The PDK used here is ASAP7 with modified .lib files: the timing, capacitance and power values were changed, while the .lef, .gds and wire RC files are unchanged. All results below are for the modified .lib, and differ from what the original PDK gives.

File: config.mk
export PLATFORM = asap7
export DESIGN_NAME = fsmc_master
export DESIGN_NICKNAME = d
export VERILOG_FILES = /design/src/rtl/fsmc_master.sv
export SDC_FILE = /design/constraint.sdc
export NUM_CORES = 1
export LEC_CHECK = 0
export ABC_AREA = 1
export BC_NLDM_LIB_FILES = /design/modified/asap7sc7p5t_AO_RVT_FF_nldm_211120.lib /design/modified/asap7sc7p5t_INVBUF_RVT_FF_nldm_220122.lib /design/modified/asap7sc7p5t_OA_RVT_FF_nldm_211120.lib /design/modified/asap7sc7p5t_SIMPLE_RVT_FF_nldm_211120.lib /design/modified/asap7sc7p5t_SEQ_RVT_FF_nldm_220123.lib
export BUFFER_PORTS_ARGS = -buffer_cell BUFx2_ASAP7_75t_R
export CAP_MARGIN = 20
export CORE_ASPECT_RATIO = 1.25
export CORE_UTILIZATION = 55
export CORNER = BC
export DETAILED_ROUTE_END_ITERATION = 16
export PLACE_DENSITY = 0.88
export SLEW_MARGIN = 10
export SYNTH_ARGS = -nofsm -noshare
export SYNTH_HDL_FRONTEND = slang
export SYNTH_SLANG_ARGS = --single-unit
File: constraint.sdc
# times in ps, capacitances in fF
create_clock -name master_clock -period 509 [get_ports master_clock]
set_input_delay 25.45 -clock master_clock [delete_from_list [all_inputs] [get_ports master_clock]]
set_output_delay 25.45 -clock master_clock [all_outputs]
set_load 0.5 [all_outputs]
File: src/rtl/fsmc_master.sv
// fsmc_master: single-beat async bus master, PRG space on ne1 and CHR space on ne2.
// Optional nwait timeout is compiled in with `define FSMC_MASTER_WAIT_TIMEOUT_EN.
module fsmc_master #(
   parameter int unsigned SETUP_CYCLES   = 2,
   parameter int unsigned STROBE_CYCLES  = 4,
   parameter int unsigned HOLD_CYCLES    = 2,
   parameter int unsigned TIMEOUT_CYCLES = 255
) (
   input  logic        master_clock,
   input  logic        nrst,
   input  logic        cmd_valid,
   output logic        cmd_ready,
   input  logic        cmd_write,
   input  logic        cmd_chr,
   input  logic [15:0] cmd_addr,
   input  logic [7:0]  cmd_wdata,
   output logic        rsp_valid,
   output logic [7:0]  rsp_rdata,
   output logic        rsp_error,
   output logic        ne1,
   output logic        ne2,
   output logic        noe,
   output logic        nwe,
   output logic [15:0] addr,
   output logic [7:0]  data_out,
   output logic        data_oe,
   input  logic [7:0]  data_in,
   input  logic        nwait
);

   typedef enum logic [2:0] {
      ST_IDLE,
      ST_SETUP,
      ST_STROBE,
      ST_HOLD,
      ST_DONE
   } state_t;

   localparam logic [7:0] LP_SETUP  = 8'(SETUP_CYCLES);
   localparam logic [7:0] LP_STROBE = 8'(STROBE_CYCLES);
   localparam logic [7:0] LP_HOLD   = 8'(HOLD_CYCLES);

   state_t      r_state;
   state_t      w_next;
   logic [7:0]  r_cnt;
   logic [7:0]  w_cnt_nxt;
   logic [7:0]  w_cnt_inc;
   logic [15:0] r_addr;
   logic [7:0]  r_wdata;
   logic [7:0]  r_rdata;
   logic        r_write;
   logic        r_chr;
   logic        r_armed;
   logic        r_nw1;
   logic        r_nw2;
   logic        w_nwait_s;
   logic        w_accept;
   logic        w_strobe_end;
   logic        w_capture;
   logic        w_busy;

`ifdef FSMC_MASTER_WAIT_TIMEOUT_EN
   localparam logic [7:0] LP_TO = 8'(TIMEOUT_CYCLES);
   logic [7:0] r_wcnt;
   logic [7:0] w_wcnt_nxt;
   logic       r_err;
   logic       w_timeout;
`endif

   assign w_nwait_s = r_nw2;
   assign w_cnt_inc = (r_cnt == 8'hFF) ? r_cnt : r_cnt + 8'd1;

   always_ff @(posedge master_clock or negedge nrst) begin
      if (!nrst) begin
         r_state <= ST_IDLE;
      end else begin
         r_state <= w_next;
      end
   end

   always_comb begin
      w_next       = r_state;
      w_cnt_nxt    = w_cnt_inc;
      w_accept     = 1'b0;
      w_strobe_end = 1'b0;
`ifdef FSMC_MASTER_WAIT_TIMEOUT_EN
      w_timeout    = 1'b0;
      w_wcnt_nxt   = 8'd0;
`endif
      unique case (r_state)
         ST_IDLE: begin
            w_cnt_nxt = 8'd1;
            if (cmd_valid && r_armed) begin
               w_accept = 1'b1;
               w_next   = ST_SETUP;
            end
         end
         ST_SETUP: begin
            if (r_cnt >= LP_SETUP) begin
               w_next    = ST_STROBE;
               w_cnt_nxt = 8'd1;
            end
         end
         ST_STROBE: begin
`ifdef FSMC_MASTER_WAIT_TIMEOUT_EN
            w_wcnt_nxt = r_wcnt;
`endif
            if (r_cnt >= LP_STROBE) begin
               if (w_nwait_s) w_strobe_end = 1'b1;
`ifdef FSMC_MASTER_WAIT_TIMEOUT_EN
               else if (r_wcnt >= LP_TO) begin
                  w_strobe_end = 1'b1;
                  w_timeout    = 1'b1;
               end else if (r_wcnt != 8'hFF) begin
                  w_wcnt_nxt = r_wcnt + 8'd1;
               end
`endif
            end
            if (w_strobe_end) begin
               w_next    = ST_HOLD;
               w_cnt_nxt = 8'd1;
            end
         end
         ST_HOLD: begin
            if (r_cnt >= LP_HOLD) w_next = ST_DONE;
         end
         ST_DONE: w_next = ST_IDLE;
         default: w_next = ST_IDLE;
      endcase
   end

`ifdef FSMC_MASTER_WAIT_TIMEOUT_EN
   assign w_capture = w_strobe_end && !r_write && !w_timeout;
`else
   assign w_capture = w_strobe_end && !r_write;
`endif

   always_ff @(posedge master_clock or negedge nrst) begin
      if (!nrst) begin
         r_cnt   <= 8'd0;
         r_addr  <= 16'd0;
         r_wdata <= 8'd0;
         r_rdata <= 8'd0;
         r_write <= 1'b0;
         r_chr   <= 1'b0;
         r_armed <= 1'b0;
         r_nw1   <= 1'b1;
         r_nw2   <= 1'b1;
`ifdef FSMC_MASTER_WAIT_TIMEOUT_EN
         r_wcnt  <= 8'd0;
         r_err   <= 1'b0;
`endif
      end else begin
         r_cnt   <= w_cnt_nxt;
         r_armed <= 1'b1;
         r_nw1   <= nwait;
         r_nw2   <= r_nw1;
         if (w_accept) begin
            r_addr  <= cmd_addr;
            r_wdata <= cmd_wdata;
            r_write <= cmd_write;
            r_chr   <= cmd_chr;
         end
         if (w_capture) r_rdata <= data_in;
`ifdef FSMC_MASTER_WAIT_TIMEOUT_EN
         r_wcnt <= w_wcnt_nxt;
         if (w_accept) r_err <= 1'b0;
         else if (w_timeout) r_err <= 1'b1;
`endif
      end
   end

   assign w_busy    = (r_state == ST_SETUP) || (r_state == ST_STROBE) ||
                      (r_state == ST_HOLD);
   assign ne1       = !(w_busy && !r_chr);
   assign ne2       = !(w_busy && r_chr);
   assign noe       = !((r_state == ST_STROBE) && !r_write);
   assign nwe       = !((r_state == ST_STROBE) && r_write);
   assign data_oe   = w_busy && r_write;
   assign rsp_valid = (r_state == ST_DONE);
   assign cmd_ready = (r_state == ST_IDLE) && r_armed;
   assign addr      = r_addr;
   assign data_out  = r_wdata;
   assign rsp_rdata = r_rdata;

`ifdef FSMC_MASTER_WAIT_TIMEOUT_EN
   assign rsp_error = (r_state == ST_DONE) && r_err;
`else
   // No timeout hardware: the parameter is kept only so both builds share one port/param list.
   localparam bit LP_TO_KEEP = (TIMEOUT_CYCLES > 0);
   assign rsp_error = LP_TO_KEEP & 1'b0;
`endif

endmodule

File: asap7_excerpts/config.mk
# Some lines of asap7/config.mk
# The design's config.mk overrides what is set with ?=.
export DONT_USE_CELLS          = *x1p*_ASAP7* *xp*_ASAP7*
export DONT_USE_CELLS          += SDF* ICG*
export IO_PLACER_H             ?= M4
export IO_PLACER_V             ?= M5
export PLACE_DENSITY ?= 0.60
export MIN_ROUTING_LAYER       ?= M2
export MIN_CLK_ROUTING_LAYER   ?= M4
export MAX_ROUTING_LAYER       ?= M7
File: asap7_excerpts/tech.lef
# Some lines of asap7/lef/asap7_tech_1x_201209.lef
LAYER M2
  TYPE ROUTING ;
  DIRECTION HORIZONTAL ;
  WIDTH 0.018 ;
  PITCH 0.045 0.036 ;
END M2
LAYER M3
  TYPE ROUTING ;
  DIRECTION VERTICAL ;
  PITCH 0.036 ;
  WIDTH 0.018 ;
END M3
LAYER M4
  TYPE ROUTING ;
  DIRECTION HORIZONTAL ;
  PITCH 0.048 ;
  WIDTH 0.024 ;
END M4
LAYER M5
  TYPE ROUTING ;
  DIRECTION VERTICAL ;
  PITCH 0.048 ;
  WIDTH 0.024 ;
END M5
LAYER M6
  TYPE ROUTING ;
  DIRECTION HORIZONTAL ;
  PITCH 0.064 ;
  WIDTH 0.032 ;
END M6
LAYER M7
  TYPE ROUTING ;
  DIRECTION VERTICAL ;
  PITCH 0.064 ;
  WIDTH 0.032 ;
  TYPE ROUTING ;
  DIRECTION VERTICAL ;
END M7
# Some lines of asap7/lef/asap7sc7p5t_28_R_1x_220121a.lef
SITE asap7sc7p5t
  CLASS CORE ;
  SIZE 0.054 BY 0.270 ;
END asap7sc7p5t
File: asap7_excerpts/setRC.tcl
# Some lines of asap7/setRC.tcl
# Resistance in kohm and capacitance in fF, per um of wire. Final timing uses extracted values instead.
set_layer_rc -layer M2 -resistance 4.62311E-02 -capacitance 1.84542E-01
set_layer_rc -layer M3 -resistance 3.63251E-02 -capacitance 1.53955E-01
set_layer_rc -layer M4 -resistance 2.03083E-02 -capacitance 1.89434E-01
set_layer_rc -layer M5 -resistance 1.93005E-02 -capacitance 1.71593E-01
set_layer_rc -layer M6 -resistance 1.18619E-02 -capacitance 1.76146E-01
set_layer_rc -layer M7 -resistance 1.25311E-02 -capacitance 1.47030E-01
set_wire_rc -signal -resistance 3.23151E-02 -capacitance 1.73323E-01
set_wire_rc -clock -resistance 5.13971E-02 -capacitance 1.44549E-01
File: asap7_excerpts/modified/cells.lib
/* modified .lib: these are not the original PDK's values */
/* An excerpt, not the whole library; the values are the modified ones that the flow read. Cells:
   for some kinds of gate, the type with the most instances after synthesis (run 1). It also covers
   part of the worst setup path after synthesis (run 1). Some of that path's arcs have their delay
   table, with only the index points near the path's slews and loads. The other tables are samples,
   cut to their first index points. All files have the units and conditions of the first. Everything
   else is left out. */
/* /design/modified/asap7sc7p5t_AO_RVT_FF_nldm_211120.lib (modified) */
library (asap7sc7p5t_AO_RVT_FF_nldm_211120) {
  delay_model : table_lookup;
  capacitive_load_unit (1,ff);
  leakage_power_unit : "1pW";
  time_unit : "1ps";
  voltage_unit : "1V";
  input_threshold_pct_fall : 50;
  input_threshold_pct_rise : 50;
  nom_voltage : 0.77;
  output_threshold_pct_fall : 50;
  output_threshold_pct_rise : 50;
  slew_lower_threshold_pct_fall : 10;
  slew_lower_threshold_pct_rise : 10;
  slew_upper_threshold_pct_fall : 90;
  slew_upper_threshold_pct_rise : 90;
  lu_table_template (delay_template_7x7_x1) {
    variable_1 : input_net_transition;
    variable_2 : total_output_net_capacitance;
  }
  cell (AO21x2_ASAP7_75t_R) {
    area : 0.10206;
    leakage_power () {
      value : 119.103;
    }
    pin (Y) {
      direction : output;
      function : "(A1 * A2) + (B)";
      timing () {
        related_pin : "A1";
        timing_sense : positive_unate;
        timing_type : combinational;
        cell_rise (delay_template_7x7_x1) {
          index_1 ("5, 10, 20");
          index_2 ("1.44, 2.88, 5.76");
          values ( \
            "26.6658, 31.1712, 38.9334", \
            "28.315, 32.8195, 40.5715", \
            "31.4197, 35.9154, 43.6702" \
          );
        }
      }
    }
    pin (A1) {
      direction : input;
      capacitance : 0.904667;
      rise_capacitance : 0.904667;
      fall_capacitance : 0.894844;
    }
    pin (A2) {
      direction : input;
      capacitance : 0.927915;
      rise_capacitance : 0.927804;
      fall_capacitance : 0.927915;
    }
    pin (B) {
      direction : input;
      capacitance : 0.928284;
      rise_capacitance : 0.917779;
      fall_capacitance : 0.928284;
    }
  }
}
/* /design/modified/asap7sc7p5t_INVBUF_RVT_FF_nldm_220122.lib (modified) */
library (asap7sc7p5t_INVBUF_RVT_FF_nldm_211120) {
  lu_table_template (delay_template_7x7_x1) {
    variable_1 : input_net_transition;
    variable_2 : total_output_net_capacitance;
  }
  power_lut_template (power_template_7x7_x1) {
    variable_1 : input_transition_time;
    variable_2 : total_output_net_capacitance;
  }
  cell (BUFx6f_ASAP7_75t_R) {
    area : 0.1458;
    leakage_power () {
      value : 263.539;
    }
    pin (Y) {
      direction : output;
      function : "A";
      timing () {
        related_pin : "A";
        timing_sense : positive_unate;
        timing_type : combinational;
        cell_rise (delay_template_7x7_x1) {
          index_1 ("5, 10");
          index_2 ("2.88, 5.76, 11.52");
          values ( \
            "11.1796, 12.8783, 15.8158", \
            "12.7552, 14.4453, 17.3573" \
          );
        }
      }
    }
    pin (A) {
      direction : input;
      capacitance : 1.43981;
      rise_capacitance : 1.43981;
      fall_capacitance : 1.43599;
    }
  }
  cell (INVx1_ASAP7_75t_R) {
    area : 0.04374;
    leakage_power () {
      value : 27.0714;
    }
    pin (Y) {
      direction : output;
      function : "!A";
      timing () {
        related_pin : "A";
        timing_sense : negative_unate;
        timing_type : combinational;
        cell_rise (delay_template_7x7_x1) {
          index_1 ("5, 10");
          index_2 ("0.72, 1.44, 2.88");
          values ( \
            "5.3025, 7.31871, 11.2668", \
            "6.81146, 9.03558, 12.9658" \
          );
        }
      }
      internal_power () {
        related_pin : "A";
        rise_power (power_template_7x7_x1) {
          index_1 ("5, 10, 20");
          index_2 ("0.72, 1.44, 2.88");
          values ( \
            "0.143625, 0.14792, 0.151445", \
            "0.138286, 0.140871, 0.143488", \
            "0.140151, 0.141161, 0.142004" \
          );
        }
      }
    }
    pin (A) {
      direction : input;
      capacitance : 0.840971;
      rise_capacitance : 0.840924;
      fall_capacitance : 0.840971;
    }
  }
}
/* /design/modified/asap7sc7p5t_OA_RVT_FF_nldm_211120.lib (modified) */
library (asap7sc7p5t_OA_RVT_FF_nldm_211120) {
  lu_table_template (delay_template_7x7_x1) {
    variable_1 : input_net_transition;
    variable_2 : total_output_net_capacitance;
  }
  cell (OAI21x1_ASAP7_75t_R) {
    area : 0.11664;
    leakage_power () {
      value : 57.692;
    }
    pin (Y) {
      direction : output;
      function : "(!A1 * !A2) + (!B)";
      timing () {
        related_pin : "A1";
        timing_sense : negative_unate;
        timing_type : combinational;
        cell_rise (delay_template_7x7_x1) {
          index_1 ("5, 10, 20");
          index_2 ("0.72, 1.44");
          values ( \
            "10.9787, 13.7377", \
            "13.1465, 15.8622", \
            "16.7643, 20.1233" \
          );
        }
      }
    }
    pin (A1) {
      direction : input;
      capacitance : 1.87121;
      rise_capacitance : 1.87121;
      fall_capacitance : 1.84963;
    }
    pin (A2) {
      direction : input;
      capacitance : 1.62917;
      rise_capacitance : 1.62719;
      fall_capacitance : 1.62917;
    }
    pin (B) {
      direction : input;
      capacitance : 2.08212;
      rise_capacitance : 2.08119;
      fall_capacitance : 2.08212;
    }
  }
}
/* /design/modified/asap7sc7p5t_SIMPLE_RVT_FF_nldm_211120.lib (modified) */
library (asap7sc7p5t_SIMPLE_RVT_FF_nldm_250407) {
  lu_table_template (delay_template_7x7) {
    variable_1 : input_net_transition;
    variable_2 : total_output_net_capacitance;
  }
  power_lut_template (power_template_7x7) {
    variable_1 : input_transition_time;
    variable_2 : total_output_net_capacitance;
  }
  cell (AND3x1_ASAP7_75t_R) {
    area : 0.08748;
    cell_leakage_power : 43.2031;
    leakage_power () {
      value : 43.2031;
    }
    pin (Y) {
      direction : output;
      function : "(A * B * C)";
      timing () {
        related_pin : "A";
        timing_sense : positive_unate;
        timing_type : combinational;
        cell_rise (delay_template_7x7) {
          index_1 ("5, 10, 20");
          index_2 ("0.72, 1.44, 2.88");
          values ( \
            "16.8361, 19.5724, 24.2448", \
            "18.1783, 20.8994, 25.5646", \
            "20.8389, 23.5743, 28.2541" \
          );
        }
      }
    }
    pin (A) {
      direction : input;
      capacitance : 0.712121;
      rise_capacitance : 0.71114;
      fall_capacitance : 0.712121;
    }
    pin (B) {
      direction : input;
      capacitance : 0.667567;
      rise_capacitance : 0.667567;
      fall_capacitance : 0.655391;
    }
    pin (C) {
      direction : input;
      capacitance : 0.703505;
      rise_capacitance : 0.703505;
      fall_capacitance : 0.690491;
    }
  }
  cell (NAND2x1_ASAP7_75t_R) {
    area : 0.08748;
    cell_leakage_power : 43.8137;
    leakage_power () {
      value : 43.8137;
    }
    pin (Y) {
      direction : output;
      function : "(!A) + (!B)";
      timing () {
        related_pin : "A";
        timing_sense : negative_unate;
        timing_type : combinational;
        cell_rise (delay_template_7x7) {
          index_1 ("10, 20, 40, 80");
          index_2 ("1.44, 2.88, 5.76, 11.52");
          values ( \
            "20.3066, 27.2817, 40.9414, 68.0053", \
            "26.1498, 33.3999, 47.0844, 74.2219", \
            "34.8392, 44.2859, 59.6122, 86.7501", \
            "47.4676, 59.9096, 79.951, 111.756" \
          );
        }
      }
    }
    pin (A) {
      direction : input;
      capacitance : 1.17609;
      rise_capacitance : 1.17609;
      fall_capacitance : 1.13939;
    }
    pin (B) {
      direction : input;
      capacitance : 1.1778;
      rise_capacitance : 1.17604;
      fall_capacitance : 1.1778;
    }
  }
  cell (NOR2x1_ASAP7_75t_R) {
    area : 0.08748;
    cell_leakage_power : 48.1665;
    leakage_power () {
      value : 48.1665;
    }
    pin (Y) {
      direction : output;
      function : "(!A * !B)";
      timing () {
        related_pin : "A";
        timing_sense : negative_unate;
        timing_type : combinational;
        cell_rise (delay_template_7x7) {
          index_1 ("5, 10, 20");
          index_2 ("0.72, 1.44, 2.88");
          values ( \
            "9.74749, 12.4614, 17.7693", \
            "11.4984, 14.2988, 19.6333", \
            "13.754, 17.093, 23.0205" \
          );
        }
      }
      timing () {
        related_pin : "B";
        timing_sense : negative_unate;
        timing_type : combinational;
        cell_fall (delay_template_7x7) {
          index_1 ("5, 10, 20, 40, 80");
          index_2 ("0.72, 1.44, 2.88");
          values ( \
            "8.18572, 10.7749, 15.7066", \
            "10.0731, 12.8827, 17.8625", \
            "12.5106, 16.2256, 22.1666", \
            "15.785, 20.614, 28.4105", \
            "20.1167, 26.4701, 36.7192" \
          );
        }
      }
      internal_power () {
        related_pin : "B";
        rise_power (power_template_7x7) {
          index_1 ("5, 10, 20");
          index_2 ("0.72, 1.44, 2.88");
          values ( \
            "0.3147, 0.321972, 0.327822", \
            "0.306614, 0.312645, 0.320593", \
            "0.305185, 0.308245, 0.313314" \
          );
        }
      }
    }
    pin (A) {
      direction : input;
      capacitance : 1.11123;
      rise_capacitance : 1.07381;
      fall_capacitance : 1.11123;
    }
    pin (B) {
      direction : input;
      capacitance : 1.12627;
      rise_capacitance : 1.12627;
      fall_capacitance : 1.12427;
    }
  }
  cell (TIEHIx1_ASAP7_75t_R) {
    area : 0.04374;
    cell_leakage_power : 0.605392;
    leakage_power () {
      value : 0.605392;
    }
    pin (H) {
      direction : output;
      function : "1";
    }
  }
  cell (XOR2x2_ASAP7_75t_R) {
    area : 0.16038;
    cell_leakage_power : 146.68;
    leakage_power () {
      value : 146.68;
    }
    pin (Y) {
      direction : output;
      function : "(A * !B) + (!A * B)";
      timing () {
        related_pin : "A";
        timing_sense : non_unate;
        timing_type : combinational;
        cell_rise (delay_template_7x7) {
          index_1 ("20, 40, 80");
          index_2 ("1.44, 2.88, 5.76");
          values ( \
            "36.6478, 40.1499, 46.0997", \
            "41.7468, 45.2213, 51.1558", \
            "49.2261, 52.71, 58.6453" \
          );
        }
      }
    }
    pin (A) {
      direction : input;
      capacitance : 1.3842;
      rise_capacitance : 1.27702;
      fall_capacitance : 1.3842;
    }
    pin (B) {
      direction : input;
      capacitance : 1.50362;
      rise_capacitance : 1.50362;
      fall_capacitance : 1.49453;
    }
  }
}
/* /design/modified/asap7sc7p5t_SEQ_RVT_FF_nldm_220123.lib (modified) */
library (asap7sc7p5t_SEQ_RVT_FF_nldm_220123) {
  lu_table_template (delay_template_7x7) {
    variable_1 : input_net_transition;
    variable_2 : total_output_net_capacitance;
  }
  power_lut_template (passive_power_template_7x1) {
    variable_1 : input_transition_time;
  }
  cell (DFFASRHQNx1_ASAP7_75t_R) {
    area : 0.37908;
    leakage_power () {
      value : 198.298;
    }
    pin (QN) {
      direction : output;
      function : "IQN";
      timing () {
        related_pin : "CLK";
        timing_sense : non_unate;
        timing_type : rising_edge;
        cell_rise (delay_template_7x7) {
          index_1 ("5, 10");
          index_2 ("2.88, 5.76, 11.52");
          values ( \
            "43.064, 52.0646, 67.3752", \
            "44.4851, 53.4837, 68.8287" \
          );
        }
      }
    }
    pin (CLK) {
      direction : input;
      capacitance : 0.548436;
      rise_capacitance : 0.548436;
      fall_capacitance : 0.548224;
      internal_power () {
        when : "(!D * !RESETN * !SETN * !QN)";
        rise_power (passive_power_template_7x1) {
          index_1 ("5, 10");
          values ( \
            "0.24084, 0.237355" \
          );
        }
      }
    }
    pin (D) {
      direction : input;
      capacitance : 0.679538;
      rise_capacitance : 0.679538;
      fall_capacitance : 0.676357;
    }
    pin (RESETN) {
      direction : input;
      capacitance : 0.875171;
      rise_capacitance : 0.875171;
      fall_capacitance : 0.87233;
    }
    pin (SETN) {
      direction : input;
      capacitance : 1.26926;
      rise_capacitance : 1.2667;
      fall_capacitance : 1.26926;
    }
    ff (IQN,IQNN) {
      clear : "!SETN";
      clocked_on : "CLK";
      next_state : "!D";
      preset : "!RESETN";
    }
  }
}
Results with the modified .lib:
# Use of the excerpt's cells after synthesis (run 1)
# synth_cell_usage
cell	n	total_area_um2
INVx1	62	2.712
DFFASRHQNx1	48	18.196
NOR2x1	46	4.024
AO21x2	24	2.449
AND3x1	22	1.925
OAI21x1	12	1.400
NAND2x1	6	0.525
BUFx6f	4	0.583
XOR2x2	1	0.160
TIEHIx1	1	0.044
types not in the excerpt (14)	37	4.010
all cells	263	36.027

# Worst setup path after synthesis (run 1), arc by arc
# Ideal clock, no wire load.
# synth_launch
path_type	register to register
launch_clk_at_ps	0.0
# synth_path_arcs
cell	pins	edges	in_slew_ps	load_cap_fF	arc_delay_ps	out_arrival_ps
DFFASRHQNx1	CLK -> QN	rise -> rise	0.0	5.21	48.9	48.9
NOR2x1	B -> Y	rise -> fall	37.9	2.57	26.1	75.0
NAND2x1	A -> Y	fall -> rise	32.0	3.12	41.2	116.2
XOR2x2	A -> Y	rise -> rise	50.5	1.13	42.9	159.1
NOR2x1	B -> Y	rise -> fall	11.6	1.11	12.1	171.2
NOR2x1	A -> Y	fall -> rise	19.2	0.68	13.4	184.6
# synth_path_end
t_arrival_ps	184.6
required_ps	494.6
slack_ps	310.1

Results with the modified .lib:
==> results of run 1 <==
[through the flow]
step                instance area, µm²  cells  util [%]
floorplan                        38.13    311         -
CTS                              44.85    451     70.08
finish                           45.07    454     70.43
global placement                 43.84    441     68.51
detailed placement               43.84    441     68.51
global route                     45.07    454     70.43
[final cells by class]
| type | count | area, µm² | share of cell area [%] |
|---|---|---|---|
| repair buffers | 81 | 5.905 | 13.10 |
| multi-input cells | 138 | 13.22 | 29.34 |
| inverters | 63 | 2.770 | 6.147 |
| flip-flops and latches | 48 | 18.20 | 40.38 |
| well taps | 66 | 1.925 | 4.270 |
| clock inverters | 2 | 0.1750 | 0.3882 |
| tie cells | 50 | 2.187 | 4.853 |
| clock buffers | 6 | 0.6853 | 1.521 |
[cells by family after synthesis]
logic type	Yosys count
buf+inv	75
xor+xnor	1
flops	48
other cells	2
compound gates	49
simple gates	88
[placed cells by master (no fill, tap or decap), drive strengths merged, types with 2 or more instances in the layout]
master / netlist / layout
OA211: 3 / 3
TIEHI: 1 / 49
AND4: 2 / 2
BUF: 12 / 87
AND3: 24 / 24
DFFASRHQN: 48 / 48
AND2: 8 / 8
OAI21: 12 / 12
NAND2: 6 / 6
OA21: 4 / 4
NOR2: 47 / 47
INV: 63 / 65
AO21: 29 / 29
[how the worst max path moves through the flow]
| stage | from | endpoint | slack (ps) | cells past startpoint |
|---|---|---|---|---|
| finish | r_state[2] | addr[6] | 214 | 4 |
| global route | r_state[2] | addr[8] | 206 | 4 |
| CTS | r_state[1] | addr[3] | 225 | 4 |
| detailed placement | r_state[1] | addr[8] | 229 | 4 |
| global placement | r_state[1] | addr[8] | 233 | 4 |
| floorplan | r_cnt[0] | r_cnt[4] | 310 | 5 |
[timing repair]
| action | CTS | global route |
|---|---|---|
| endpoints found under the hold margin | 1 | 3 |
| hold buffers | 2 | 3 |
| setup endpoints to repair | 0 | 0 |
| gates resized for setup | 0 | 0 |
[sequential cells by signal, indices dropped and copies added, names as in the netlist]
name       cells
r_write        1
data_out       8
r_nw2          1
r_armed        1
rsp_rdata      8
r_cnt          8
r_nw1          1
r_chr          1
addr          16
r_state        3
[power by group through the flow]
stage	Combinational, mW	Clock (mW)	Sequential, mW
5_1_grt	0.335	0.0912	0.230
6_report	0.317	0.0860	0.226
2_1_floorplan	0.249	0	0.216
4_1_cts	0.318	0.0872	0.226
3_5_place_dp	0.317	0	0.228
3_3_place_gp	0.310	0	0.228
[per-layer routing]
metal / part of all wire (%) / GRT usage (%)
M7: 0 / 0
M6: 0 / 0
M5: 6.1 / 3.571
M4: 12 / 3.837
M3: 47 / 15.29
M2: 34 / 15.78
[worst reg2reg max path, stage delays in order, from the launching register on]
cell,delay (ps)
DFFASRHQNx1,62
AND3x1,31
AND3x2,99
NOR2x1,54
AO21x2,46
==> results, run 1 <==
- The final count of hold timing violations came to 0.
- The top cell type's share of synthesized area is 50.51%.
- The ratio of total power to cell area is 13,940 nW/µm².
- Adding up every negative setup slack in the final design gives 0 ps.
- Hold is met by 2.706 ps.
- For this run, the number of Yosys warnings is 1.
- The worst hold path passes through 4 cells.
- The synthesized area per cell is 0.1370 µm².
- The M2 wire length is 213 µm.
- 78 I/O pins were placed.
- Power comes to 628.2 µW.
- Max-cap violations in this run came to 0.
- The number of clock sinks is 48.
- At the later pin of the worst-skew pair, clock insertion delay measures 44 ps.
- TritonCTS built the clock tree.
- The pre-CTS setup slack is 229.2 ps.
- The height of the chip is 11.05 µm.
- The total global-route track usage is 7.796%.
- The violation count after the first detailed-route iteration is 44.
- Counting flops with an async set or reset pin after synthesis yields a share of 100.0%.
- Summing the areas of all compound-gate instances in the mapped netlist gives 14.33% of the synthesized area.
- The first-pass GRT wire length is 1055 µm.
- The startpoint identified for the worst register-to-register timing path is r_state[2].
- In this design, the largest share of critical-path delay is due to simple AND/OR/NAND/NOR gates.
- The initialized floorplan defines 33 standard-cell rows.
- The hold path startpoint is data_in[2].
- The count of H-tree levels built during CTS is 2.
- The fraction of power consumed by combinational cells is 50.4%.
- The switching part of the total is 46.29%.
- Ranked by total cell area, the synthesized netlist is headed by DFFASRHQNx1, NOR2x1, INVx1, AO21x2, AND3x1.
- Once routing completed, OpenROAD measured the worst setup slack at 213.6 ps.
- The cell with the most instances after synthesis is INVx1.
- The count of input and output buffers is 76.
- The area of the mapped netlist is 36.03 µm².
- The sink of the worst hold path is rsp_rdata[2].
- Together, buffers and inverters on the worst path number 0.
- For the worst flop-to-flop path, the logic depth is 4.
- The residual DRC count is 0.
- For the worst setup path, the data arrival time is 335 ps.
- The antenna violation net count after detailed routing is 0.
- The average wire length per cell after detail routing is 1.361 µm.
- In this run the static leakage power is 18.89 nW.
- The largest buffer count on any clock path is 2.
- After clock tree synthesis, the clock-pin slew on the worst setup and hold paths is 37 ps.
- The startpoint class of the critical path is a flip-flop.
- The setup path with the least slack is of type reg -> reg.
- Summing the areas of all and, or, nand and nor instances in the mapped netlist gives 21.89% of the synthesized area.
- 0 antenna diodes ended up in the layout.
- Setup repair after global routing left no endpoint under its margin.
- For the finished layout, the period the worst path requires is 295.4 ps.
- The critical path's largest stage delay is 98 ps.
- The final weighted congestion in routability-driven placement is 0.5348.
- The post-synthesis xor/xnor area fraction is 0.4452%.
- The adder-cell area share of the yosys netlist is 0%.
- Counting instances in the post-synthesis netlist gives the leading cell types as INVx1, DFFASRHQNx1, NOR2x1.
- The highest ir drop seen on vdd is 2.962 mV.
- Detailed routing placed a total of 293 µm of wire on M3.
- The design internal power is 337.4 µW.
- The full die area is 102.1 µm².
- After layout, the worst path uses 58.04% of the clock period.
- The clock tree skew after final layout is 4.678 ps.
- Along the worst path, the maximum fanout reaches 52.
- For the worst setup path, the data required time is 548 ps.
- Among all flip-flop cells after synthesis, the most frequent one is DFFASRHQNx1.
- The number of global-route vias before repair is 2,483.
- The count of endpoints failing setup in the final report is 0.
- The master of the slowest instance on the critical path is AND3x2.
- The buffer count from post-CTS setup fixing is 0.
- STA classifies the critical path endpoint as a flip-flop.
- The clock tree root driver cell is BUFx2.
- The worst setup slack for register-to-register paths is 214 ps.
- The total overflow left after global routing is 0.
- The flow ran to the end, and the final reports show no timing, DRC or antenna violations.
- The combinational family with the most area after synthesis is simple AND/OR/NAND/NOR gates.
- Entering global routing, the biggest net connects 53 pins.
- Relative to the synthesized area, the layout overhead comes to 25.09%.
- In the routed layout, each cell is associated on average with a via count of 5.454.
- The detailed router placed 2,476 vias in this run.
- The synthesized netlist cell count is 263.
- The net count of the finished layout is 425.
- Walking the worst path, the cells encountered are AND3x1, AND3x2, NOR2x1, AO21x2.
- Summed over all nets, the switching power comes to 290.8 µW.
- The type of the tightest min-delay check is in -> reg.
- The share of layout cells above drive strength 1 is 34.54%.
- The number of pins exceeding their max-slew limit in the final report is 0.
- Per report_power, the sequential group accounts for 35.9% of the total.
- For this block, the routed nets add up to 618 µm of wire.
- The placed wire-length estimate after detailed placement is 486.4 µm.
- The core footprint is 63.99 µm².
- The terminus of the critical flop-to-flop path is addr[6].
- The normalized max-slew margin is 33.90%.
- The sequential element share of the synthesized area is 50.51%.
- The total iterations of the first detailed-routing run is 2.
- Derived from the worst setup path, the maximum achievable clock frequency is 3385 MHz.
- The routed design uses 72 µm of M4 wire.
- The number of buffers created by CTS is 5.
- The measured slew at the worst slew-check pin is 211.5 ps.
- The clock network fraction of total power is 13.7%.
- After synthesis, the netlist uses 24 different library cells.
- The cell taking the most area after synthesis is DFFASRHQNx1.
- The die is 9.239 µm wide.
- The register bit count reported by yosys is 48.
- The filler cell count in the final layout is 369.
- Once the floorplan was initialized, standard cells occupied 56.30% of the core.
(Power assumes the default switching activity.)
==> run 2: changes to the inputs <==
--- a/config.mk
+++ b/config.mk
@@ -5,15 +5,15 @@
 export SDC_FILE = /design/constraint.sdc
 export NUM_CORES = 1
 export LEC_CHECK = 0
-export ABC_AREA = 1
+export ABC_AREA = 0
 export BC_NLDM_LIB_FILES = /design/modified/asap7sc7p5t_AO_RVT_FF_nldm_211120.lib /design/modified/asap7sc7p5t_INVBUF_RVT_FF_nldm_220122.lib /design/modified/asap7sc7p5t_OA_RVT_FF_nldm_211120.lib /design/modified/asap7sc7p5t_SIMPLE_RVT_FF_nldm_211120.lib /design/modified/asap7sc7p5t_SEQ_RVT_FF_nldm_220123.lib
 export BUFFER_PORTS_ARGS = -buffer_cell BUFx2_ASAP7_75t_R
 export CAP_MARGIN = 20
 export CORE_ASPECT_RATIO = 1.25
-export CORE_UTILIZATION = 55
+export CORE_UTILIZATION = 52
 export CORNER = BC
 export DETAILED_ROUTE_END_ITERATION = 16
-export PLACE_DENSITY = 0.88
+export PLACE_DENSITY = 0.85
 export SLEW_MARGIN = 10
 export SYNTH_ARGS = -nofsm -noshare
 export SYNTH_HDL_FRONTEND = slang
==> constraint.sdc (replaced) <==
# times in ps, capacitances in fF
create_clock -name master_clock -period 275 [get_ports master_clock]
set_input_delay 13.75 -clock master_clock [delete_from_list [all_inputs] [get_ports master_clock]]
set_output_delay 13.75 -clock master_clock [all_outputs]
set_load 0.5 [all_outputs]
Results with the modified .lib:
==> run 2 against run 1 <==
Compared with the run above:
- the run now ends with hold timing unresolved
- synthesized area fell by 8.9%
- register-to-register slack got worse by 180 ps
- largest cell class unchanged
- clock skew fell by 0.53 ps
- synthesized cell count fell by 14%
- combinational power rose by 72%
- clock power rose by 81%
- first-iteration DRC count fell by 11%
- critical path depth did not move
- worst hold slack got worse by 8.6 ps
- flip-flop and latch count did not move
- via count fell by 0.48%
- clock-buffer cell count rose by 2
==> results, run 2 <==
- The run finished, with violations left.
- The checks that failed: hold timing.
- The worst path arrival time is 275 ps (-59 ps).
- The highest ir drop seen on vdd was 5.687 mV (+92%).
- The average wire length per cell after detail routing is 1.478 µm (+8.5%).
- The placed cell area is 41.63 µm² (-5.1%).
- The combinational family with the most area after synthesis is simple AND/OR/NAND/NOR gates.
- The final standard cell count with taps included and fillers excluded is 446 (-1.8%).
- The synthesized area per cell is 0.1445 µm² (+5.5%).
- The full die area is 99.05 µm² (-3.0%).
- The flip-flop count of the largest register, all copies and words added is 16 (unchanged).
- The sequential element share of the synthesized area is 55.47% (+5.0 points).
- The synthesized netlist cell count was 227 (-14%).
- The total power of the final layout is 1.096 mW (+74%).
- The number of different library cells in the post-synthesis netlist is 30 (+25%).
- The residual DRC count is 0 (unchanged).
- The count of buffer and inverter cells on the critical path came to 0 (unchanged).
- The worst setup slack for register-to-register paths is 29 ps (-185 ps).
- The count of input and output buffers is 76 (unchanged).
- The cell count after placement came to 405 (-8.2%).
- STA classifies the critical path startpoint as a flip-flop.
- The count of endpoints failing setup in the final report is 0 (unchanged).
- The post-detailed-route via-to-cell ratio is 5.525 (+1.3%).
- The min-delay analysis places its worst path in the category in -> async.
- The share of total power in sequential cells is 35.9% (about the same).
- The placed wire-length estimate after detailed placement is 473.3 µm (-2.7%).
- On the critical path the largest part of the delay comes from simple AND/OR/NAND/NOR gates.
- The register bit count reported by yosys is 48 (unchanged).
- The adder-cell area share of the yosys netlist came to 0% (unchanged).
- The clock network latency to the later pin of the worst-skew pair is 43 ps (about the same).
- The ratio of final minimum period to clock period was 89.55% (+32 points).
- The number of global-route vias before repair is 2,523 (+1.6%).
- The switching part of the total is 43.85% (-2.4 points).
- The buffer count from post-CTS setup fixing is 0 (unchanged).
- The filler cell count in the final layout was 291 (-21%).
- The count of warnings emitted by yosys is 1 (unchanged).
- The max-capacitance violation count was 0 (unchanged).
- The area of the mapped netlist is 32.81 µm² (-8.9%).
- The final count of hold timing violations is 3 (+3).
- The first-pass GRT wire length is 1110 µm (+5.2%).
- The commonest cells after synthesis are DFFASRHQNx1, INVx1, AO21x1.
- The number of pins exceeding their max-slew limit in the final report came to 0 (unchanged).
- Relative to the synthesized area, the layout overhead comes to 36.89%.
- The ratio of total power to cell area is 24,410 nW/µm² (+75%).
- The clock tree skew after final layout is 4.146 ps (-0.5318 ps).
- The clock slew at the register clock pins of the worst setup and hold paths is 34 ps (-3 ps).
- The post-cts gate resize count was 0 (unchanged).
- The via total after detailed routing is 2,464 (-0.48%).
- The reported leakage power is 19.59 nW (+3.7%).
- The design internal power is 615.4 µW (+82%).
- In the synthesized netlist the dominant register cell turns out to be DFFASRHQNx1.
- The routed wire length is 659 µm (+6.6%).
- The summed negative setup slack over all endpoints is 0 ps (unchanged).
- The achievable clock frequency is 4061 MHz (+20%).
- The share of the synthesized area in compound gates (AO/OA/AOI/OAI) is 14.67% (+0.34 points).
- The number of clock sinks is 48 (unchanged).
- The terminus of the critical flop-to-flop path is rsp_rdata[6].
- The number of nets in the finished design is 419 (-1.4%).
- In the post-synthesis netlist, the cell with the most instances is DFFASRHQNx1.
- The endpoint required time on the critical path is 304 ps (-244 ps).
- The minimum hold slack came to -5.871 ps (-8.577 ps).
- The top cell types in the final layout, fill and taps aside, are BUFx2, TIEHIx1, DFFASRHQNx1, INVx1, AO21x1.
- The final non-filler cell area was 44.91 µm² (-0.36%).
- The antenna violation net count after detailed routing is 0 (unchanged).
- Leaving out fill and tap cells, the most frequent cell in the layout is BUFx2.
- The starting density of the core is 53.67% (-2.6 points).
- The logic depth of the worst register-to-register path is 4 (unchanged).
- The post-synthesis xor/xnor area fraction is 1.467% (+1.0 points).
- The type of the worst setup path is reg -> reg.
- Sorting the synthesized cells by area gives the leading types as DFFASRHQNx1, AO21x1, NOR2x1, INVx1, AND3x1.
- The share of layout cells above drive strength 1 is 38.48% (+3.9 points).
- The total iterations of the first detailed-routing run was 4 (+2).
- The critical path's largest stage delay was 62 ps (-37 ps).
- The horizontal die dimension is 9.104 µm (-1.5%).
- The clock network fraction of total power is 14.3% (+0.6 points).
- The cell taking the most area after synthesis is DFFASRHQNx1.
- The measured slew at the worst slew-check pin is 185.7 ps (-25.83 ps).
- The clock tree root driver cell is BUFx2.
- The count of H-tree levels built during CTS is 2 (unchanged).
- The type of element capturing the critical path is a flip-flop.
- The largest buffer count on any clock path is 2 (unchanged).
- Walking the worst path, the cells encountered are AND2x2, AND3x1, NAND2x2, AO21x1.
- The beginning of the worst register-to-register path is r_state[2].
- The total global-route track usage is 8.759% (+0.96 points).
- The number of placement rows is 32 (-3.0%).
- The top cell type's share of synthesized area is 55.47% (+5.0 points).
- The residual overflow from global routing is 0 (unchanged).
- The normalized max-slew margin is 41.97% (+8.1 points).
- The simple-gate share of the synthesized area is 18.76% (-3.1 points).
- The core footprint is 61.12 µm² (-4.5%).
- The count of pins on the block boundary is 78 (unchanged).
- The violation count after the first detailed-route iteration was 39 (-11%).
- The height of the chip is 10.88 µm (-1.5%).
- The net switching power is 480.7 µW (+65%).
- The final critical delay including setup and external delays came to 246.3 ps (-49.15 ps).
- The largest driver fanout on the critical path is 10 (-81%).
- The final weighted congestion in routability-driven placement came to 0.5462 (+2.1%).
- The number of antenna diodes was 0 (unchanged).
- The pin count of the biggest net entering global routing came to 49 (-7.5%).
- Setup repair after global routing left no endpoint under its margin.
- The master of the slowest instance on the critical path is DFFASRHQNx1.
- The number of buffers created by CTS is 5 (unchanged).
- The fraction of power consumed by combinational cells is 49.8% (-0.6 points).
- The clock tree from TritonCTS is done.
- The fraction of synthesis flops using an asynchronous set or reset pin came to 100.0% (unchanged).
[run 2: changes by cell type in the layout (fill, tap and decap cells not counted), sizes merged, moves of 2 or more]
cell   previous run  this run
AND3             24        15
OR4               0         5
OR3               0         4
OAI21            12         3
BUF              87       123
OA21              4         6
AND2              8         5
AO21             29        36
OA211             3         0
NOR2             47        28
INV              65        41
OR2               0         2
[run 2: worst reg2reg max path, delay by kind of cell (launching register included)]
family,cells,stage delay [ps]
DFF,1,62
and+or+nand+nor,3,132
AOI/OAI and AO/OA,1,39
[run 2: how the worst max path moves through the flow]
| stage | from | to | slack (ps) | depth (start not counted) |
|---|---|---|---|---|
| global placement | r_state[2] | rsp_rdata[1] | 41 | 4 |
| detailed placement | r_state[2] | rsp_rdata[1] | 38 | 4 |
| CTS | r_state[2] | rsp_rdata[6] | 30 | 4 |
| floorplan | r_cnt[0] | r_cnt[6] | 38 | 5 |
| global route | r_state[2] | rsp_rdata[6] | 21 | 4 |
| finish | r_state[2] | rsp_rdata[6] | 29 | 4 |
[run 2: routing by layer]
metal  wire (µm)  part of all wire [%]  global-route usage [%]
M7             0                     0                       0
M6             0                     0                       0
M5            26                   3.9                   2.632
M4            97                    15                   5.227
M3           337                    51                   18.02
M2           198                    30                   17.13
[run 2: through the flow]
step	util [%]	worst slack, ps
detailed placement	68.11	37.55
CTS	73.47	30.42
global route	73.47	20.89
floorplan	-	38.06
global placement	68.11	41.29
finish	73.47	28.73
[run 2: area by class of cell]
type                            count  area, µm²  share of cell area [%]
Sequential cell                    48      18.20                   40.52
Tap cell                           64      1.866                   4.156
Inverter                           41      1.793                   3.994
Tie cell                           50      2.187                   4.870
Multi-Input combinational cell    120      11.46                   25.52
Timing Repair Buffer              115      8.529                   18.99
Clock buffer                        8     0.8748                   1.948
[run 2: cells by family after synthesis]
| logic type | Yosys count |
|---|---|
| other cells | 2 |
| buf+inv | 57 |
| flops | 48 |
| compound gates | 50 |
| xor+xnor | 3 |
| simple gates | 67 |
[run 2: power by group through the flow]
stage	clock network [mW]	registers [mW]	logic (mW)
4_1_cts	0.158	0.393	0.544
5_1_grt	0.164	0.401	0.577
2_1_floorplan	0	0.367	0.406
6_report	0.156	0.394	0.546
3_5_place_dp	0	0.398	0.532
3_3_place_gp	0	0.395	0.525
[run 2: timing repair]
action                                  in CTS  in global routing
hold buffers                                33                  0
hold endpoints to repair                    31                  0
endpoints found under the setup margin       0                  0
==> run 3: changes to the inputs <==
--- a/config.mk
+++ b/config.mk
@@ -6,13 +6,16 @@
 export NUM_CORES = 1
 export LEC_CHECK = 0
 export ABC_AREA = 0
+export ABC_CLOCK_PERIOD_IN_PS = 275
 export BC_NLDM_LIB_FILES = /design/modified/asap7sc7p5t_AO_RVT_FF_nldm_211120.lib /design/modified/asap7sc7p5t_INVBUF_RVT_FF_nldm_220122.lib /design/modified/asap7sc7p5t_OA_RVT_FF_nldm_211120.lib /design/modified/asap7sc7p5t_SIMPLE_RVT_FF_nldm_211120.lib /design/modified/asap7sc7p5t_SEQ_RVT_FF_nldm_220123.lib
-export BUFFER_PORTS_ARGS = -buffer_cell BUFx2_ASAP7_75t_R
 export CAP_MARGIN = 20
+export CELL_PAD_IN_SITES_DETAIL_PLACEMENT = 0
+export CELL_PAD_IN_SITES_GLOBAL_PLACEMENT = 2
 export CORE_ASPECT_RATIO = 1.25
-export CORE_UTILIZATION = 52
+export CORE_UTILIZATION = 40
 export CORNER = BC
 export DETAILED_ROUTE_END_ITERATION = 16
+export DONT_BUFFER_PORTS = 1
 export PLACE_DENSITY = 0.85
 export SLEW_MARGIN = 10
 export SYNTH_ARGS = -nofsm -noshare
Results with the modified .lib:
==> run 3 against run 2 <==
Compared with the run above:
- the flow still finishes with violations (hold timing)
- flip-flop and latch count stayed put
- clock skew hardly changed
- non-clock buffer count is 34 lower
- fmax is 2.6% lower
- via count is 8.0% lower
- setup slack worse by 6.6 ps
- clock power is 21% lower
- global-route usage is 2.3 points lower
- power is 6.1% lower
- critical path type unchanged
==> results, run 3 (same netlist as run 2, synthesis figures left out) <==
- The flow ran to the end, but the final reports show violations.
- The checks that failed: hold timing.
- The switching part of the total is 45.11% (+1.3 points).
- The ratio of total power to cell area came to 24,190 nW/µm² (-0.89%).
- The most common library cell in the layout ignoring fill and taps is BUFx2.
- The reported leakage power is 18.02 nW (-8.0%).
- The worst setup path is of the reg -> reg kind.
- The count of endpoints failing setup in the final report is 0 (unchanged).
- The largest buffer count on any clock path is 2 (unchanged).
- The via total after detailed routing is 2,268 (-8.0%).
- The normalized max-slew margin is 34.60% (-7.4 points).
- The number of nets in the finished design is 385 (-8.1%).
- The number of pins exceeding their max-slew limit in the final report was 0 (unchanged).
- The final count of hold timing violations is 5 (+2).
- The final critical delay including setup and external delays was 252.9 ps (+6.610 ps).
- The first-pass GRT wire length is 1026 µm (-7.6%).
- On the critical path, the stage with the largest delay is an instance of DFFASRHQNx1.
- The antenna violation net count after detailed routing is 0 (unchanged).
- TritonCTS built the clock tree.
- The fraction of power consumed by combinational cells came to 50.1% (+0.3 points).
- The beginning of the worst register-to-register path is r_state[2].
- The routed wire length on M3 was 289 µm (-14%).
- The design internal power is 565.1 µW (-8.2%).
- Walking the worst path, the cells encountered are AND2x2, AND3x1, NAND2x2, OA21x2, BUFx2.
- The pin count of the biggest net entering global routing is 49 (unchanged).
- The horizontal die dimension is 10.10 µm (+11%).
- The most congested layer reported by global routing is M2.
- The M2 demand-to-capacity share in global routing is 12.98% (-4.2 points).
- The worst setup path is launched from a flip-flop.
- The max-capacitance violation count is 0 (unchanged).
- The global-route track usage on M4 is 3.744% (-1.5 points).
- The largest driver fanout on the critical path is 10 (unchanged).
- The measured slew at the worst slew-check pin is 209.3 ps (+23.60 ps).
- The clock tree root driver cell is BUFx2.
- The buffer count from post-CTS setup fixing is 0 (unchanged).
- The residual DRC count is 0 (unchanged).
- The highest ir drop seen on vdd was 4.382 mV (-23%).
- The summed negative setup slack over all endpoints came to 0 ps (unchanged).
- The capture point of the worst path is rsp_rdata[0].
- The count of pins on the block boundary is 78 (unchanged).
- The count of hold-fix buffers inserted at cts was 70 (+110%).
- The starting density of the core is 40.81% (-13 points).
- The average wire length per cell after detail routing was 1.462 µm (-1.0%).
- The core footprint is 80.38 µm² (+32%).
- The residual overflow from global routing is 0 (unchanged).
- The count of input and output buffers is 0 (-100%).
- The routed wire length came to 617 µm (-6.4%).
- The path class of the tightest hold or removal check is in -> async.
- The layout overhead on the synthesized area is 29.73%.
- The placed wire-length estimate after detailed placement came to 440.8 µm (-6.9%).
- The number of antenna diodes is 0 (unchanged).
- The library cells used most frequently in the layout, excluding fill and tap cells, are BUFx2, TIEHIx1, DFFASRHQNx1, INVx1, AO21x1.
- The number of placement rows is 37 (+16%).
- The post-cts gate resize count was 0 (unchanged).
- The net switching power is 464.5 µW (-3.4%).
- The worst path arrival time is 287 ps (+11 ps).
- The final weighted congestion in routability-driven placement is 0.5521 (+1.1%).
- The total global-route track usage was 6.508% (-2.3 points).
- The placed cell area is 36.79 µm² (-12%).
- The share of layout cells above drive strength 1 is 32.47% (-6.0 points).
- The final non-filler cell area is 42.56 µm² (-5.2%).
- The count of H-tree levels built during CTS is 2 (unchanged).
- The total iterations of the first detailed-routing run is 2 (-2).
- The M4 wirelength from detailed routing came to 70 µm (-28%).
- The number of buffers created by CTS is 5 (unchanged).
- The type of element capturing the critical path is a flip-flop.
- The clock slew at the register clock pins of the worst setup and hold paths is 32 ps (-2 ps).
- The achievable clock frequency is 3954 MHz (-2.6%).
- The worst setup slack for register-to-register paths is 22 ps (-7 ps).
- The flip-flop count of the largest register, all copies and words added is 16 (unchanged).
- The full die area came to 122.5 µm² (+24%).
- Setup repair after global routing left no endpoint under its margin.
- The clock network fraction of total power is 11.9% (-2.4 points).
- The M3 usage in global routing came to 12.97% (-5.1 points).
- The violation count after the first detailed-route iteration came to 46 (+18%).
- The critical path's largest stage delay is 62 ps (about the same).
- The minimum hold slack came to -11.61 ps (-5.740 ps).
- The height of the chip is 12.13 µm (+11%).
- The M2 wire length was 227 µm (+15%).
- The number of global-route vias before repair is 2,336 (-7.4%).
- The clock network latency to the later pin of the worst-skew pair was 43 ps (about the same).
- The logic depth of the worst register-to-register path is 5 (+1).
- The endpoint required time on the critical path is 309 ps (+5 ps).
- The share of total power in sequential cells was 37.9% (+2.0 points).
- The number of clock sinks is 48 (unchanged).
- The clock tree skew after final layout is 4.152 ps (+0.005340 ps).
- The ratio of final minimum period to clock period is 91.96% (+2.4 points).
- The source of the critical timing path is r_state[2].
- The post-detailed-route via-to-cell ratio is 5.374 (-2.7%).
- The endpoint identified for the worst register-to-register timing path is rsp_rdata[0].
run 3: through the flow:
step,setup WS [ps],power [mW],std cells,hold slack [ps],utilization [%]
2_1_floorplan,38.06,0.7732,275,-10.24,-
3_3_place_gp,38.98,0.8073,343,-0.2563,45.76
3_5_place_dp,36.36,0.8092,343,-0.1781,45.76
4_1_cts,23.70,1.033,421,0.4022,52.86
5_1_grt,11.97,1.079,422,0.3989,52.95
6_report,22.12,1.030,422,-11.61,52.95
run 3: critical path: cells and delay by family (launching register included):
family | cells | cell delay [ps]
flip-flops | 1 | 62
buffers and inverters | 1 | 14
AND/OR/NAND/NOR | 3 | 131
AO/OA/AOI/OAI | 1 | 36
run 3: worst min-delay path by stage:
stage / start / end / cells after the start
after floorplan: nrst / r_nw1 / 0
after global placement: nrst / r_cnt[6] / 0
after detailed placement: nrst / r_cnt[6] / 0
after CTS: data_in[2] / rsp_rdata[2] / 3
after global routing: data_in[6] / rsp_rdata[6] / 3
final: nrst / r_cnt[6] / 1
run 3: metal layers:
layer / share of wire [%] / vias to the layer above
M2: 37 / 1215
M6: 0 / 0
M7: 0 / -
M5: 4.7 / 0
M4: 11 / 35
M3: 47 / 119
M1: - / 899
run 3: area by class of cell:
class                   instances  area, µm²
clock buffers                   6     0.4811
fillers                       452      37.82
clock inverters                 2     0.1166
tie cells                      50      2.187
well taps                      74      2.158
inverters                      41      1.793
flip-flops and latches         48      18.20
multi-input cells             120      11.46
repair buffers                 81      6.167
run 3: power by group through the flow:
stage / logic, mW / clock network, mW / registers [mW]
2_1_floorplan: 0.406 / 0 / 0.367
3_3_place_gp: 0.413 / 0 / 0.394
3_5_place_dp: 0.417 / 0 / 0.393
4_1_cts: 0.517 / 0.127 / 0.389
5_1_grt: 0.548 / 0.133 / 0.397
6_report: 0.516 / 0.123 / 0.391
